File: config.mk
export PLATFORM = asap7
export DESIGN_NAME = mem_arbiter
export DESIGN_NICKNAME = d
export VERILOG_FILES = /design/src/rtl/mem_arbiter.sv
export SDC_FILE = /design/constraint.sdc
export NUM_CORES = 1
export LEC_CHECK = 0
export BUFFER_PORTS_ARGS = -buffer_cell BUFx2_ASAP7_75t_R
export CAP_MARGIN = 25
export CORE_UTILIZATION = 35
export CORNER = BC
export CTS_CLUSTER_DIAMETER = 15
export DETAILED_ROUTE_END_ITERATION = 10
export PLACE_DENSITY = 0.72
export SYNTH_ARGS = -nofsm -noshare
export SYNTH_HDL_FRONTEND = slang
export SYNTH_SLANG_ARGS = --single-unit
File: constraint.sdc
# times in ps, capacitances in fF
create_clock -name clk -period 935 [get_ports clk]
set_input_delay 140.25 -clock clk [delete_from_list [all_inputs] [get_ports clk]]
set_output_delay 140.25 -clock clk [all_outputs]
set_load 2 [all_outputs]
File: src/rtl/mem_arbiter.sv
// mem_arbiter: shares one multicycle memory between I-cache line fills and D-cache fills/stores.
// Reads stream LINE_WORDS words from the line base; stores are a single write; ties alternate.
module mem_arbiter #(
    parameter int LINE_WORDS = 4,
    parameter int ADDR_W     = 16,
    parameter int DATA_W     = 16
) (
    input  logic              clk,
    input  logic              rst,
    input  logic              i_req,
    input  logic [ADDR_W-1:0] i_addr,
    input  logic              d_req,
    input  logic              d_write,
    input  logic [ADDR_W-1:0] d_addr,
    input  logic [DATA_W-1:0] d_wdata,
    output logic              mem_req,
    output logic              mem_wr,
    output logic [ADDR_W-1:0] mem_addr,
    output logic [DATA_W-1:0] mem_wdata,
    input  logic              mem_valid,
    input  logic [DATA_W-1:0] mem_rdata,
    output logic              i_stall,
    output logic              i_cache_we,
    output logic [ADDR_W-1:0] i_addr_out,
    output logic [DATA_W-1:0] i_data_out,
    output logic              d_stall,
    output logic              d_cache_we,
    output logic [ADDR_W-1:0] d_addr_out,
    output logic [DATA_W-1:0] d_data_out
);
    localparam int CW = $clog2(LINE_WORDS);
    localparam logic [ADDR_W-1:0] LINE_MASK = ~ADDR_W'(2 * LINE_WORDS - 1);

    typedef enum logic [2:0] {IDLE, I_ISSUE, I_WAIT, D_ISSUE, D_WAIT, W_ISSUE, W_WAIT} state_t;

    state_t            state, state_nx;
    logic [CW-1:0]     cnt, cnt_nx;
    logic [ADDR_W-1:0] base, base_nx;
    logic [DATA_W-1:0] wdata, wdata_nx;
    logic              last_grant, last_grant_nx;
    logic              last_word, issue, grant_d, grant_i;
    logic [ADDR_W-1:0] fill_addr;

    assign last_word = cnt == CW'(LINE_WORDS - 1);
    assign fill_addr = base + (ADDR_W'(cnt) << 1);
    // last_grant: 0 = I, 1 = D; on a tie the other side wins
    assign grant_d   = d_req & (~i_req | ~last_grant);
    assign grant_i   = i_req & ~grant_d;

    always_ff @(posedge clk or negedge rst) begin
        if (!rst) begin
            state      <= IDLE;
            cnt        <= '0;
            base       <= '0;
            wdata      <= '0;
            last_grant <= 1'b0;
        end else begin
            state      <= state_nx;
            cnt        <= cnt_nx;
            base       <= base_nx;
            wdata      <= wdata_nx;
            last_grant <= last_grant_nx;
        end
    end

    always_comb begin
        state_nx      = state;
        cnt_nx        = cnt;
        base_nx       = base;
        wdata_nx      = wdata;
        last_grant_nx = last_grant;
        case (state)
            IDLE: begin
                if (grant_d) begin
                    state_nx      = d_write ? W_ISSUE : D_ISSUE;
                    last_grant_nx = 1'b1;
                    base_nx       = d_write ? d_addr : d_addr & LINE_MASK;
                    wdata_nx      = d_write ? d_wdata : wdata;
                    cnt_nx        = '0;
                end else if (grant_i) begin
                    state_nx      = I_ISSUE;
                    last_grant_nx = 1'b0;
                    base_nx       = i_addr & LINE_MASK;
                    cnt_nx        = '0;
                end
            end
            I_ISSUE: state_nx = I_WAIT;
            D_ISSUE: state_nx = D_WAIT;
            W_ISSUE: state_nx = W_WAIT;
            I_WAIT, D_WAIT: begin
                if (mem_valid) begin
                    cnt_nx   = last_word ? '0 : cnt + 1'b1;
                    state_nx = last_word ? IDLE : (state == I_WAIT ? I_ISSUE : D_ISSUE);
                end
            end
            W_WAIT: state_nx = mem_valid ? IDLE : W_WAIT;
            default: state_nx = IDLE;
        endcase
    end

    assign issue     = state inside {I_ISSUE, D_ISSUE, W_ISSUE};
    assign mem_req   = issue;
    assign mem_wr    = state == W_ISSUE;
    assign mem_addr  = !issue ? '0 : (mem_wr ? base : fill_addr);
    assign mem_wdata = mem_wr ? wdata : '0;

    assign i_cache_we = state == I_WAIT && mem_valid;
    assign i_addr_out = i_cache_we ? fill_addr : '0;
    assign i_data_out = i_cache_we ? mem_rdata : '0;
    assign d_cache_we = state == D_WAIT && mem_valid;
    assign d_addr_out = d_cache_we ? fill_addr : '0;
    assign d_data_out = d_cache_we ? mem_rdata : '0;

    assign i_stall = i_req & ~(i_cache_we & last_word);
    assign d_stall = d_req & ~((d_cache_we & last_word) | (state == W_WAIT && mem_valid));
endmodule

# After elaboration in Yosys (flattened, before gate mapping)
# Cells that the tools add are included.
[word_totals]
reg_bits = 38
input_bits = 70
out_inout_bits = 102
elab_cells = 66
[op_classes]
addsub = 2
eq_ne = 9
mux = 25
bitwise = 13
n_reduce_logical = 12
[ops]
columns = ["operator", "n"]
rows = [
  ["$mux 16", 9],
  ["$mux 3", 6],
  ["$pmux 3 s6", 1],
  ["$add 16x3->16", 1],
  ["$mux 2", 6],
  ["$eq 3x3->1 const B", 3],
  ["$and 1x1->1", 6],
  ["$eq 3x2->1 const B", 2],
  ["$reduce_and 3->1", 2],
  ["$not 1->1", 5],
  ["$pmux 2 s2", 1],
  ["$reduce_and 2->1", 2],
  ["$reduce_bool 2->1", 2],
  ["$eq 3x1->1 const B", 1],
  ["$logic_and 1x1->1", 3],
  ["$logic_not 3->1", 1],
  ["$ne 3x3->1 const B", 1],
  ["$reduce_bool 3->1", 1],
  ["$add 2x1->2 const B", 1],
  ["$eq 2x2->1 const B", 1],
  ["$mux 1", 2],
  ["$ne 2x2->1 const B", 1],
  ["$or 1x1->1", 2],
  ["$reduce_or 2->1", 1],
]

# Logic depth before layout (Yosys ltp)
# Gate-level depths: netlist of run 1.
[depth]
ltp_word = 8
ltp_mapped = 10

# Worst setup path after synthesis of run 1
# No wires, ideal clock.
[synth_path]
kind = "reg2out"
startpoint = "register cnt[0]"
endpoint = "output mem_addr[15]"
t_arrival_ps = 277.7
slack_ps = 517.1
stages_incl_launch_ff = 11
n_path_buf = 3
cell_sequence = "DFFASRHQNx1 -> BUFx2 -> NOR2x1 -> FAx1 -> OR5x1 -> BUFx3 -> OR5x1 -> BUFx3 -> OR4x1 -> XOR2x2 -> AND2x2"
[synth_via]
elab_chain_cells = 3
[synth_rtl]
columns = ["item", "line", "text"]
rows = [
  ["from (decl)", "37", "logic [CW-1:0] cnt, cnt_nx;"],
  ["from (signal assigned)", "59", "cnt <= cnt_nx;"],
  ["$add 16x3->16", "45", "assign fill_addr = base + (ADDR_W'(cnt) << 1);"],
  ["$mux 16 (2 in a row)", "104", "assign mem_addr = !issue ? '0 : (mem_wr ? base : fill_addr);"],
  ["to (decl)", "18", "output logic [ADDR_W-1:0] mem_addr,"],
]
# Every way passes these cells.

# Worst setup path after layout of run 1
[layout_path]
startpoint = "register state[1]"
endpoint = "output mem_addr[15]"
[layout_via]
elab_chain_cells = 3
elab_cells_between_ends = 6
cone_classes = "eq/ne: 3; mux: 2; reduce/logical: 1"
[layout_rtl]
columns = ["item", "line", "text"]
rows = [
  ["from (decl)", "36", "state_t state, state_nx;"],
  ["from (signal assigned)", "58", "state <= state_nx;"],
  ["$eq 3x1->1, or another cell as far along", "101", "assign issue = state inside {I_ISSUE, D_ISSUE, W_ISSUE};"],
  ["$reduce_bool 3->1 / $mux 16 (equally long branches)", "101, 104", ""],
  ["$mux 16 *", "104", ""],
]
# Mark *: on every way between the ends. The rest lies on a longest branch, timed or not.

==> results of run 1 <==
-- layer usage --
| metal | vias up | routed length, um | global-route usage, % |
|---|---|---|---|
| M7 | - | 0 | 0 |
| M5 | 0 | 78 | 3.73 |
| M4 | 92 | 111 | 2.58 |
| M1 | 1502 | - | - |
| M6 | 0 | 0 | 0 |
| M3 | 253 | 510 | 14.7 |
| M2 | 1998 | 448 | 18.0 |
-- path summary, 6_finish.rpt --
kind | cells after the start | slack, ps | end
worst max-delay path | 7 | 383 | mem_addr[15]
worst min-delay path | 1 | 39 | last_grant
worst max register to register | 4 | 622 | state[2]
worst min register to register | 1 | 39 | last_grant
max in group asynchronous | 1 | 786 | last_grant
min in group asynchronous | 1 | 115 | wdata[1]
-- flip-flops by register name (all words and copies together), names as in the netlist --
signal / count
wdata: 16
last_grant: 1
base: 16
state: 3
cnt: 2
-- report_power, final --
group,switching (mW),internal (mW)
sequential,0.0473,0.106
clock,0.0201,0.0261
combinational,0.131,0.133
total,0.198,0.266
-- logic make-up after synthesis --
kind of cell / Yosys count
AND/OR/NAND/NOR: 180
AO/OA/AOI/OAI: 73
buffers and inverters: 58
flip-flops: 38
XOR/XNOR: 11
adder cells (fa/ha/maj): 2
other: 1
-- cells in the final DEF, fill, tap and decap left out --
master         n
FAx1           1
BUFx12f        1
OR3x1         12
BUFx8          1
MAJx2          1
AO21x1        21
AND2x2        53
NOR2x1        52
OAI21x1        7
OR4x1          5
AND3x1        22
OA211x2       17
DFFASRHQNx1   38
OR2x2          5
AO32x1         1
BUFx4          5
AO22x1         3
AOI21x1       17
BUFx12         1
TIEHIx1       38
XNOR2x2        6
OA21x2         4
AOI22x1        2
XOR2x2         5
OA22x2         1
INVx1         27
BUFx2        169
NAND2x1       29
OR5x1          2
-- synthesized netlist by cell type, drive strengths merged --
library cell,n
NAND2,29
OAI21,7
TIEHI,1
OR5,2
AO32,1
BUF,31
OA22,1
DFFASRHQN,38
NOR2,52
MAJ,1
AND2,53
INV,27
OA211,17
XNOR2,6
AO21,21
AOI21,17
OA21,4
OR4,5
OR2,5
AO22,3
OR3,12
XOR2,5
AOI22,2
AND3,22
FA,1
-- cell type report --
| type | instances | area [um^2] |
|---|---|---|
| Clock buffer | 8 | 0.991 |
| Fill cell | 670 | 64.6 |
| Inverter | 27 | 1.18 |
| Multi-Input combinational cell | 266 | 26.0 |
| Sequential cell | 38 | 14.4 |
| Tap cell | 82 | 2.39 |
| Tie cell | 38 | 1.66 |
| Timing Repair Buffer | 169 | 12.5 |
-- per-stage QoR --
| step | power (mW) | cells | util [%] |
|---|---|---|---|
| after global routing | 0.481 | 628 | 47.8 |
| final | 0.464 | 628 | 47.8 |
| after CTS | 0.465 | 628 | 47.8 |
| after detailed placement | 0.419 | 620 | 47.0 |
| after global placement | 0.415 | 619 | 46.7 |
| after floorplan | 0.363 | 400 | - |
==> results.py, run 1 <==
metrics = {
    "route": {
        "drt_iter0_drc": 99,
        "first_pass_iters": 3,
        "wl_per_cell_um": 1.83,
        "viasPerCell": 6.12,
        "drc": 0,
        "num_vias": 3845,
        "drt.antenna.violating_nets": 0,
        "wirelength_mm": 1.15,
    },
    "power_and_ir_drop": {
        "p_leak_nw": 34.0,
        "vdd_ir_drop_max_mv": 2.56,
        "powerDensity_nw_per_um2": 7850,
    },
    "setup_path": {
        "crit_chain": "INVx1, OR3x1, INVx1, OR4x1, XOR2x2, AND2x2, BUFx2",
        "path_buf_inv": 3,
        "r2r_start": "state[1]",
        "critical_path.endpoint_type": "output port",
        "crit_fanout": 22,
        "cp_top_family": "simple AND/OR/NAND/NOR gates",
        "crit_top_cell": "INVx1",
        "max_stage_delay_ps": 84,
        "cp.arrival_ps": 412,
        "worstSetupPathType": "register to output port",
        "cp.required_ps": 795,
        "crit_start": "state[1]",
        "slowest_stage": "OR3x1",
        "setup.worst_path.start_class": "register",
    },
    "synth": {
        "synth_cells": 363,
        "synthXorXnorAreaFrac_pct": 4.01,
        "yosys_register_bits": 38,
        "synth-simple-area-share_pct": 36.1,
        "synth_compound_area_share_pct": 18.1,
        "synthTopCellsByArea": "DFFASRHQNx1 33%, AND2x2 11%, NOR2x1 10%, NAND2x1 5.8%, AOI21x1 4.5%",
        "synth_seq_area_share_pct": 32.7,
        "postSynthAreaPerCell_um2": 0.121,
        "synth-adder-area-share_pct": 0.762,
        "syn-cell-area_um2": 44.0,
        "synth_comb_area_leader": "simple AND/OR/NAND/NOR gates",
        "yosysWarnings": 1,
        "yosys.area.top_type": "DFFASRHQNx1",
        "synth_cell_type_count": 27,
        "synth_top_area_share_pct": 32.7,
    },
    "cts": {
        "ctsResizeCount": 0,
        "postCtsSetupBuffers": 0,
        "clock_path_buffers": 2,
        "clk_latency_ps": 42,
        "cts-root-buf": "BUFx4",
        "cts_tree": "built",
        "cts_buffers": 5,
        "cts_max_level": 2,
        "path_clk_slew_ps": 17,
        "hold_buffers": 0,
        "clock-sinks": 38,
    },
    "layout": {
        "stdcell_area_um2": 59.1,
        "layout.nets": 616,
        "area_delta_synth_final_pct": 34.3,
        "drive_gt1_share_pct": 49.3,
        "antenna_cells": 0,
    },
    "sta": {
        "maxSlewHeadroom_pct": 45.2,
        "finalHoldViolations": 0,
        "drv_slew": 0,
        "fin_crit_sh_pct": 59.0,
        "setup_violations": 0,
        "tightest_slew_ps": 175,
        "rsz0062_at_grt": "false",
        "fmax_ghz": 1.81,
        "setup_tns_ps": 0,
        "fin_ws_ps": 383,
        "fin_worst_skew_ps": 2.29,
        "min_period_ps": 552,
        "worst_hold_slack_ps": 38.7,
    },
    "job": {
        "cap_violations": 0,
    },
    "die": {
        "rows": 41,
        "die_w_um": 13.2,
        "die_area_um2": 175,
        "coreArea_um2": 124,
        "start_util_pct": 35.5,
        "ios": 172,
        "die-height_um": 13.2,
    },
    "placed_design": {
        "dp_hpwl_um": 933,
        "dp_slack_ps": 432,
        "post_dp_cell_area_um2": 58.1,
        "gp_congestion": 0.578,
        "port_buffers": 168,
    },
    "global_route": {
        "grt_max_degree": 39,
        "overflow": 0,
        "grt_pass1_wl_mm": 1.82,
        "grt_usage_pct": 7.92,
        "grt_pass1_vias": 3675,
    },
    "min_path": {
        "hold_start": "last_grant",
        "hold_path.class": "register to register",
    },
    "run_status": {
        "status": "completed",
    },
}
(Power assumes the default switching activity.)
==> run 2: changes to the inputs <==
--- a/config.mk
+++ b/config.mk
@@ -11,7 +11,7 @@
 export CORNER = BC
 export CTS_CLUSTER_DIAMETER = 15
 export DETAILED_ROUTE_END_ITERATION = 10
-export PLACE_DENSITY = 0.72
+export PLACE_DENSITY = 0.74
 export SYNTH_ARGS = -nofsm -noshare
 export SYNTH_HDL_FRONTEND = slang
 export SYNTH_SLANG_ARGS = --single-unit
==> constraint.sdc (replaced) <==
# times in ps, capacitances in fF
create_clock -name clk -period 480 [get_ports clk]
set_input_delay 72 -clock clk [delete_from_list [all_inputs] [get_ports clk]]
set_output_delay 72 -clock clk [all_outputs]
set_load 2 [all_outputs]
==> run 2 against run 1 <==
- clock power up 54%
- sequential power increased by 94%
- clock-buffer cell count fell by 1
- die area unchanged
- wire length shrank 1.7%
- via count increased by 0.47%
- cell count is 0.16% higher
- global-route usage fell by 0.24 points
- critical endpoint unchanged
- largest power group unchanged
==> results.py, run 2 (synthesis gave the netlist of run 1 again) <==
metrics = {
    "run_status": {
        "status": "completed",
    },
    "die": {
        "start_util_pct": 35.5,
        "ios": 172,
        "coreArea_um2": 124,
        "die-height_um": 13.2,
        "rows": 41,
        "die_w_um": 13.2,
        "die_area_um2": 175,
    },
    "cts": {
        "cts_max_level": 2,
        "path_clk_slew_ps": 17,
        "cts_buffers": 5,
        "clock_path_buffers": 2,
        "ctsResizeCount": 0,
        "cts-root-buf": "BUFx4",
        "postCtsSetupBuffers": 0,
        "clock-sinks": 38,
        "cts_tree": "built",
        "hold_buffers": 0,
        "clk_latency_ps": 41,
    },
    "setup_path": {
        "cp.required_ps": 408,
        "critical_path.endpoint_type": "output port",
        "cp_top_family": "simple AND/OR/NAND/NOR gates",
        "max_stage_delay_ps": 65,
        "cp.arrival_ps": 358,
        "worstSetupPathType": "register to output port",
        "crit_chain": "NOR2x1, FAx1, OR5x1, OR5x1, OR4x1, XOR2x2, AND2x2, BUFx2",
        "crit_fanout": 8,
        "crit_top_cell": "OR5x1",
        "setup.worst_path.start_class": "register",
        "path_buf_inv": 1,
        "slowest_stage": "DFFASRHQNx1",
    },
    "global_route": {
        "grt_usage_pct": 7.68,
        "grt_pass1_wl_mm": 1.77,
        "overflow": 0,
        "grt_max_degree": 39,
        "grt_pass1_vias": 3602,
    },
    "route": {
        "num_vias": 3863,
        "viasPerCell": 6.14,
        "wl_per_cell_um": 1.79,
        "drt_iter0_drc": 75,
        "first_pass_iters": 4,
        "drt.antenna.violating_nets": 0,
        "wl_m2_um": 435,
        "dr_wl_m3_um": 488,
        "wirelength_mm": 1.13,
        "drc": 0,
        "m4WireLength_um": 122,
    },
    "sta": {
        "setup_violations": 0,
        "setup_tns_ps": 0,
        "tightest_slew_ps": 142,
        "rsz0062_at_grt": "false",
        "fmax_ghz": 2.33,
        "fin_worst_skew_ps": 2.33,
        "fin_ws_ps": 50.4,
        "min_period_ps": 430,
        "finalHoldViolations": 0,
        "drv_slew": 0,
        "maxSlewHeadroom_pct": 55.7,
        "fin_crit_sh_pct": 89.5,
    },
    "placed_design": {
        "dp_slack_ps": 96.6,
        "gp_congestion": 0.574,
        "dp_hpwl_um": 928,
        "port_buffers": 168,
        "post_dp_cell_area_um2": 58.0,
    },
    "power_and_ir_drop": {
        "p_leak_nw": 33.6,
        "total_power_mw": 0.880,
        "vdd_ir_drop_max_mv": 4.88,
        "powerDensity_nw_per_um2": 15000,
    },
    "layout": {
        "fill_cells": 668,
        "stdcell_area_um2": 58.7,
        "antenna_cells": 0,
        "layout.nets": 617,
        "mostFrequentLayoutCells": "170 x BUFx2, 53 x AND2x2, 52 x NOR2x1",
        "largestRegisters": "base x16, wdata x16, state x3",
        "area_delta_synth_final_pct": 33.5,
        "drive_gt1_share_pct": 49.4,
        "final_common_cell": "BUFx2",
    },
    "job": {
        "cap_violations": 0,
    },
    "min_path": {
        "hold_path.class": "register to register",
    },
}
run 2: per-stage QoR:
stage / cells / utilization (%) / hold WS (ps)
final: 629 / 47.5 / 38.0
after global routing: 629 / 47.5 / 39.0
after CTS: 629 / 47.5 / 38.3
after detailed placement: 621 / 46.9 / 38.0
after global placement: 621 / 46.9 / 37.7
after floorplan: 400 / - / 36.7
run 2: cell type report:
class                   instances  area (um^2)  area share, %
tie cells                      38         1.66           2.83
clock inverters                 1       0.0729          0.124
multi-input cells             266         26.0           44.2
flip-flops and latches         38         14.4           24.5
inverters                      27         1.18           2.01
clock buffers                   7        0.656           1.12
repair buffers                170         12.4           21.1
well taps                      82         2.39           4.07
run 2: layer usage:
| metal | vias up | global-route usage, % | part of all wire, % |
|---|---|---|---|
| M3 | 287 | 13.9 | 43 |
| M2 | 1984 | 17.5 | 39 |
| M7 | - | 0 | 0 |
| M6 | 0 | 0 | 0 |
| M1 | 1504 | - | - |
| M5 | 0 | 3.82 | 7.4 |
| M4 | 88 | 2.78 | 11 |
run 2: report_power, final:
part / internal, mW / leakage, nW / switching [mW] / total, mW
registers: 0.207 / 4.46 / 0.0917 / 0.299
logic: 0.257 / 28.6 / 0.253 / 0.510
clock network: 0.0314 / 0.516 / 0.0397 / 0.0711
total: 0.496 / 33.6 / 0.384 / 0.880
run 2: final timing paths:
| check | start | cells past startpoint | endpoint | slack, ps |
|---|---|---|---|---|
| max | cnt[0] | 8 | mem_addr[15] | 50 |
| min in group asynchronous | rst | 1 | wdata[4] | 46 |
| min | last_grant | 1 | last_grant | 38 |
| max reg2reg | last_grant | 5 | wdata[8] | 262 |
| min reg2reg | last_grant | 1 | last_grant | 38 |
| max in group asynchronous | rst | 1 | base[14] | 402 |
run 2: worst register-to-register path, delay by kind of cell, from the launching register on:
| family | cells | stage delay (ps) |
|---|---|---|
| and+or+nand+nor | 2 | 58 |
| DFF | 1 | 46 |
| AOI/OAI and AO/OA | 2 | 69 |
| buffers and inverters | 1 | 42 |
==> run 3: changes to the inputs <==
--- a/config.mk
+++ b/config.mk
@@ -5,13 +5,14 @@
 export SDC_FILE = /design/constraint.sdc
 export NUM_CORES = 1
 export LEC_CHECK = 0
+export ABC_AREA = 1
 export BUFFER_PORTS_ARGS = -buffer_cell BUFx2_ASAP7_75t_R
 export CAP_MARGIN = 25
 export CORE_UTILIZATION = 35
 export CORNER = BC
 export CTS_CLUSTER_DIAMETER = 15
 export DETAILED_ROUTE_END_ITERATION = 10
-export PLACE_DENSITY = 0.74
+export PLACE_DENSITY = 0.73
 export SYNTH_ARGS = -nofsm -noshare
 export SYNTH_HDL_FRONTEND = slang
 export SYNTH_SLANG_ARGS = --single-unit
==> run 3 against run 2 <==
- core utilization fell by 0.087 points
- wire length rose by 3.8%
- cell count rose by 3.3%
- highest routed layer unchanged
- via count barely moved
- clock power rose by 9.6%
- clock skew rose by 0.060 ps
- largest cell class unchanged
- cell area rose by 5.7%
- combinational power rose by 21%
==> results.py, run 3 <==
metrics = {
    "synth": {
        "yosysWarnings": 1,
        "synth_cell_type_count": 31,
        "synthTopCellsByArea": "DFFASRHQNx1 31%, NOR2x1 13%, NAND2x1 11%, AND2x2 8.0%, AOI21x1 7.2%",
        "synth_top_area_share_pct": 30.5,
        "synth.top_cells.by_count": "68 x NOR2x1, 57 x NAND2x1, 43 x AND2x2, 38 x DFFASRHQNx1, 29 x AOI21x1",
        "postSynthAreaPerCell_um2": 0.125,
        "yosys_register_bits": 38,
        "syn-cell-area_um2": 47.2,
        "post-synth-top-count-cell": "NOR2x1",
        "synth_ff_type": "DFFASRHQNx1",
        "synthArstFlopShare_pct": 100,
        "synth_cells": 378,
        "synth_seq_area_share_pct": 30.5,
        "yosys.area.top_type": "DFFASRHQNx1",
    },
    "layout": {
        "layout.nets": 636,
        "mostFrequentLayoutCells": "168 x BUFx2, 68 x NOR2x1, 57 x NAND2x1",
        "drive_gt1_share_pct": 46.3,
        "antenna_cells": 0,
        "final_common_cell": "BUFx2",
        "area_delta_synth_final_pct": 31.6,
        "largestRegisters": "base x16, wdata x16, state x3",
    },
    "setup_path": {
        "crit_start": "state[0]",
        "cp.arrival_ps": 316,
        "cp.required_ps": 408,
        "crit_fanout": 31,
        "setup.worst_path.start_class": "register",
        "critical_path.endpoint_type": "output port",
        "r2r_start": "last_grant",
        "worstSetupPathType": "register to output port",
    },
    "placed_design": {
        "dp_hpwl_um": 970,
        "port_buffers": 168,
        "gp_congestion": 0.589,
    },
    "die": {
        "die_w_um": 13.6,
        "ios": 172,
        "rows": 42,
        "die_area_um2": 185,
        "die-height_um": 13.6,
        "start_util_pct": 36.0,
        "coreArea_um2": 131,
    },
    "route": {
        "drt.antenna.violating_nets": 0,
        "wirelength_mm": 1.17,
        "drt_iter0_drc": 65,
        "drc": 0,
        "wl_m2_um": 433,
        "viasPerCell": 5.94,
        "num_vias": 3860,
        "first_pass_iters": 3,
        "m4WireLength_um": 119,
        "dr_wl_m3_um": 538,
        "wl_per_cell_um": 1.80,
    },
    "cts": {
        "cts_tree": "built",
        "cts_buffers": 5,
        "cts-root-buf": "BUFx4",
        "postCtsSetupBuffers": 0,
        "clk_latency_ps": 42,
        "cts_max_level": 2,
        "path_clk_slew_ps": 18,
        "clock-sinks": 38,
        "clock_path_buffers": 2,
        "hold_buffers": 0,
        "ctsResizeCount": 0,
    },
    "global_route": {
        "grt_pass1_wl_mm": 1.81,
        "grt_usage_pct": 7.67,
        "overflow": 0,
        "grt_max_degree": 39,
        "grt_pass1_vias": 3811,
    },
    "power_and_ir_drop": {
        "powerDensity_nw_per_um2": 16000,
        "vdd_ir_drop_max_mv": 3.47,
        "total_power_mw": 0.992,
        "p_leak_nw": 33.0,
    },
    "sta": {
        "rsz0062_at_grt": "false",
        "drv_slew": 0,
        "fmax_ghz": 2.57,
        "tightest_slew_ps": 151,
        "fin_worst_skew_ps": 2.39,
        "min_period_ps": 388,
        "setup_tns_ps": 0,
        "maxSlewHeadroom_pct": 52.8,
        "fin_crit_sh_pct": 80.9,
        "setup_violations": 0,
        "finalHoldViolations": 0,
    },
    "min_path": {
        "hold_path.class": "input port to register",
        "hold_start": "i_addr[10]",
    },
    "job": {
        "cap_violations": 0,
    },
    "run_status": {
        "status": "completed",
    },
}
[run 3: cell count changes after synthesis, sizes merged, moves of 12 or more]
cell,before,now
OA21,4,19
NOR2,52,70
NAND2,29,60
OR3,12,0
OA211,17,1
AND3,22,0
AOI21,17,29
[run 3: area by class of cell]
type / count / area (um^2)
Inverter: 28 / 1.31
Clock inverter: 2 / 0.146
Tie cell: 38 / 1.66
Timing Repair Buffer: 169 / 12.3
Fill cell: 704 / 68.9
Sequential cell: 38 / 14.4
Clock buffer: 6 / 0.685
Tap cell: 84 / 2.45
Multi-Input combinational cell: 285 / 29.1
[run 3: power by group]
group          leakage, nW  internal, mW  total (mW)  switching, mW
sequential            4.58         0.208       0.297         0.0890
clock                0.631        0.0365      0.0779         0.0414
combinational         27.8         0.273       0.617          0.344
[run 3: stage by stage]
stage | cell area, um^2 | util, % | std cells | setup WS (ps) | hold WS [ps]
finish | 62.1 | 47.4 | 650 | 91.5 | 42.0
global route | 62.1 | 47.4 | 650 | 77.0 | 40.2
CTS | 62.1 | 47.4 | 650 | 88.7 | 41.7
detailed placement | 61.3 | 46.8 | 642 | 131 | 47.4
global placement | 61.3 | 46.8 | 642 | 134 | 47.2
floorplan | 48.8 | - | 415 | 200 | 44.0
[run 3: worst max-delay path: stages, from the launching register on]
cell and delay [ps]:
DFFASRHQNx1 68, INVx3 19, NAND2x1 21, NOR2x2 30, INVx2 67, AOI211x1 34
BUFx2 24
[run 3: per-layer routing]
| layer | vias up | GRT usage, % | share of wire (%) |
|---|---|---|---|
| M1 | 1540 | - | - |
| M2 | 1984 | 16.8 | 37 |
| M3 | 241 | 14.9 | 46 |
| M4 | 95 | 2.89 | 10 |
| M5 | 0 | 3.18 | 6.9 |
| M6 | 0 | 0 | 0 |
| M7 | - | 0 | 0 |
[run 3: final timing paths]
check                               to  slack (ps)  cells past startpoint
min in group asynchronous      base[0]          44                      1
max reg2reg                  wdata[11]         225                      4
max                        mem_addr[6]          92                      6
min                           base[10]          42                      3
max in group asynchronous      base[8]         398                      1
min reg2reg                   base[13]          47                      1
[run 3: cells by family after synthesis]
kind of cell / synth area share, %
and+or+nand+nor: 35.0
AOI/OAI and AO/OA: 22.8
buffers and inverters: 7.69
DFF: 30.5
xor gates and xnor gates: 3.40
adders and majority gates: 0.433
other: 0.0927
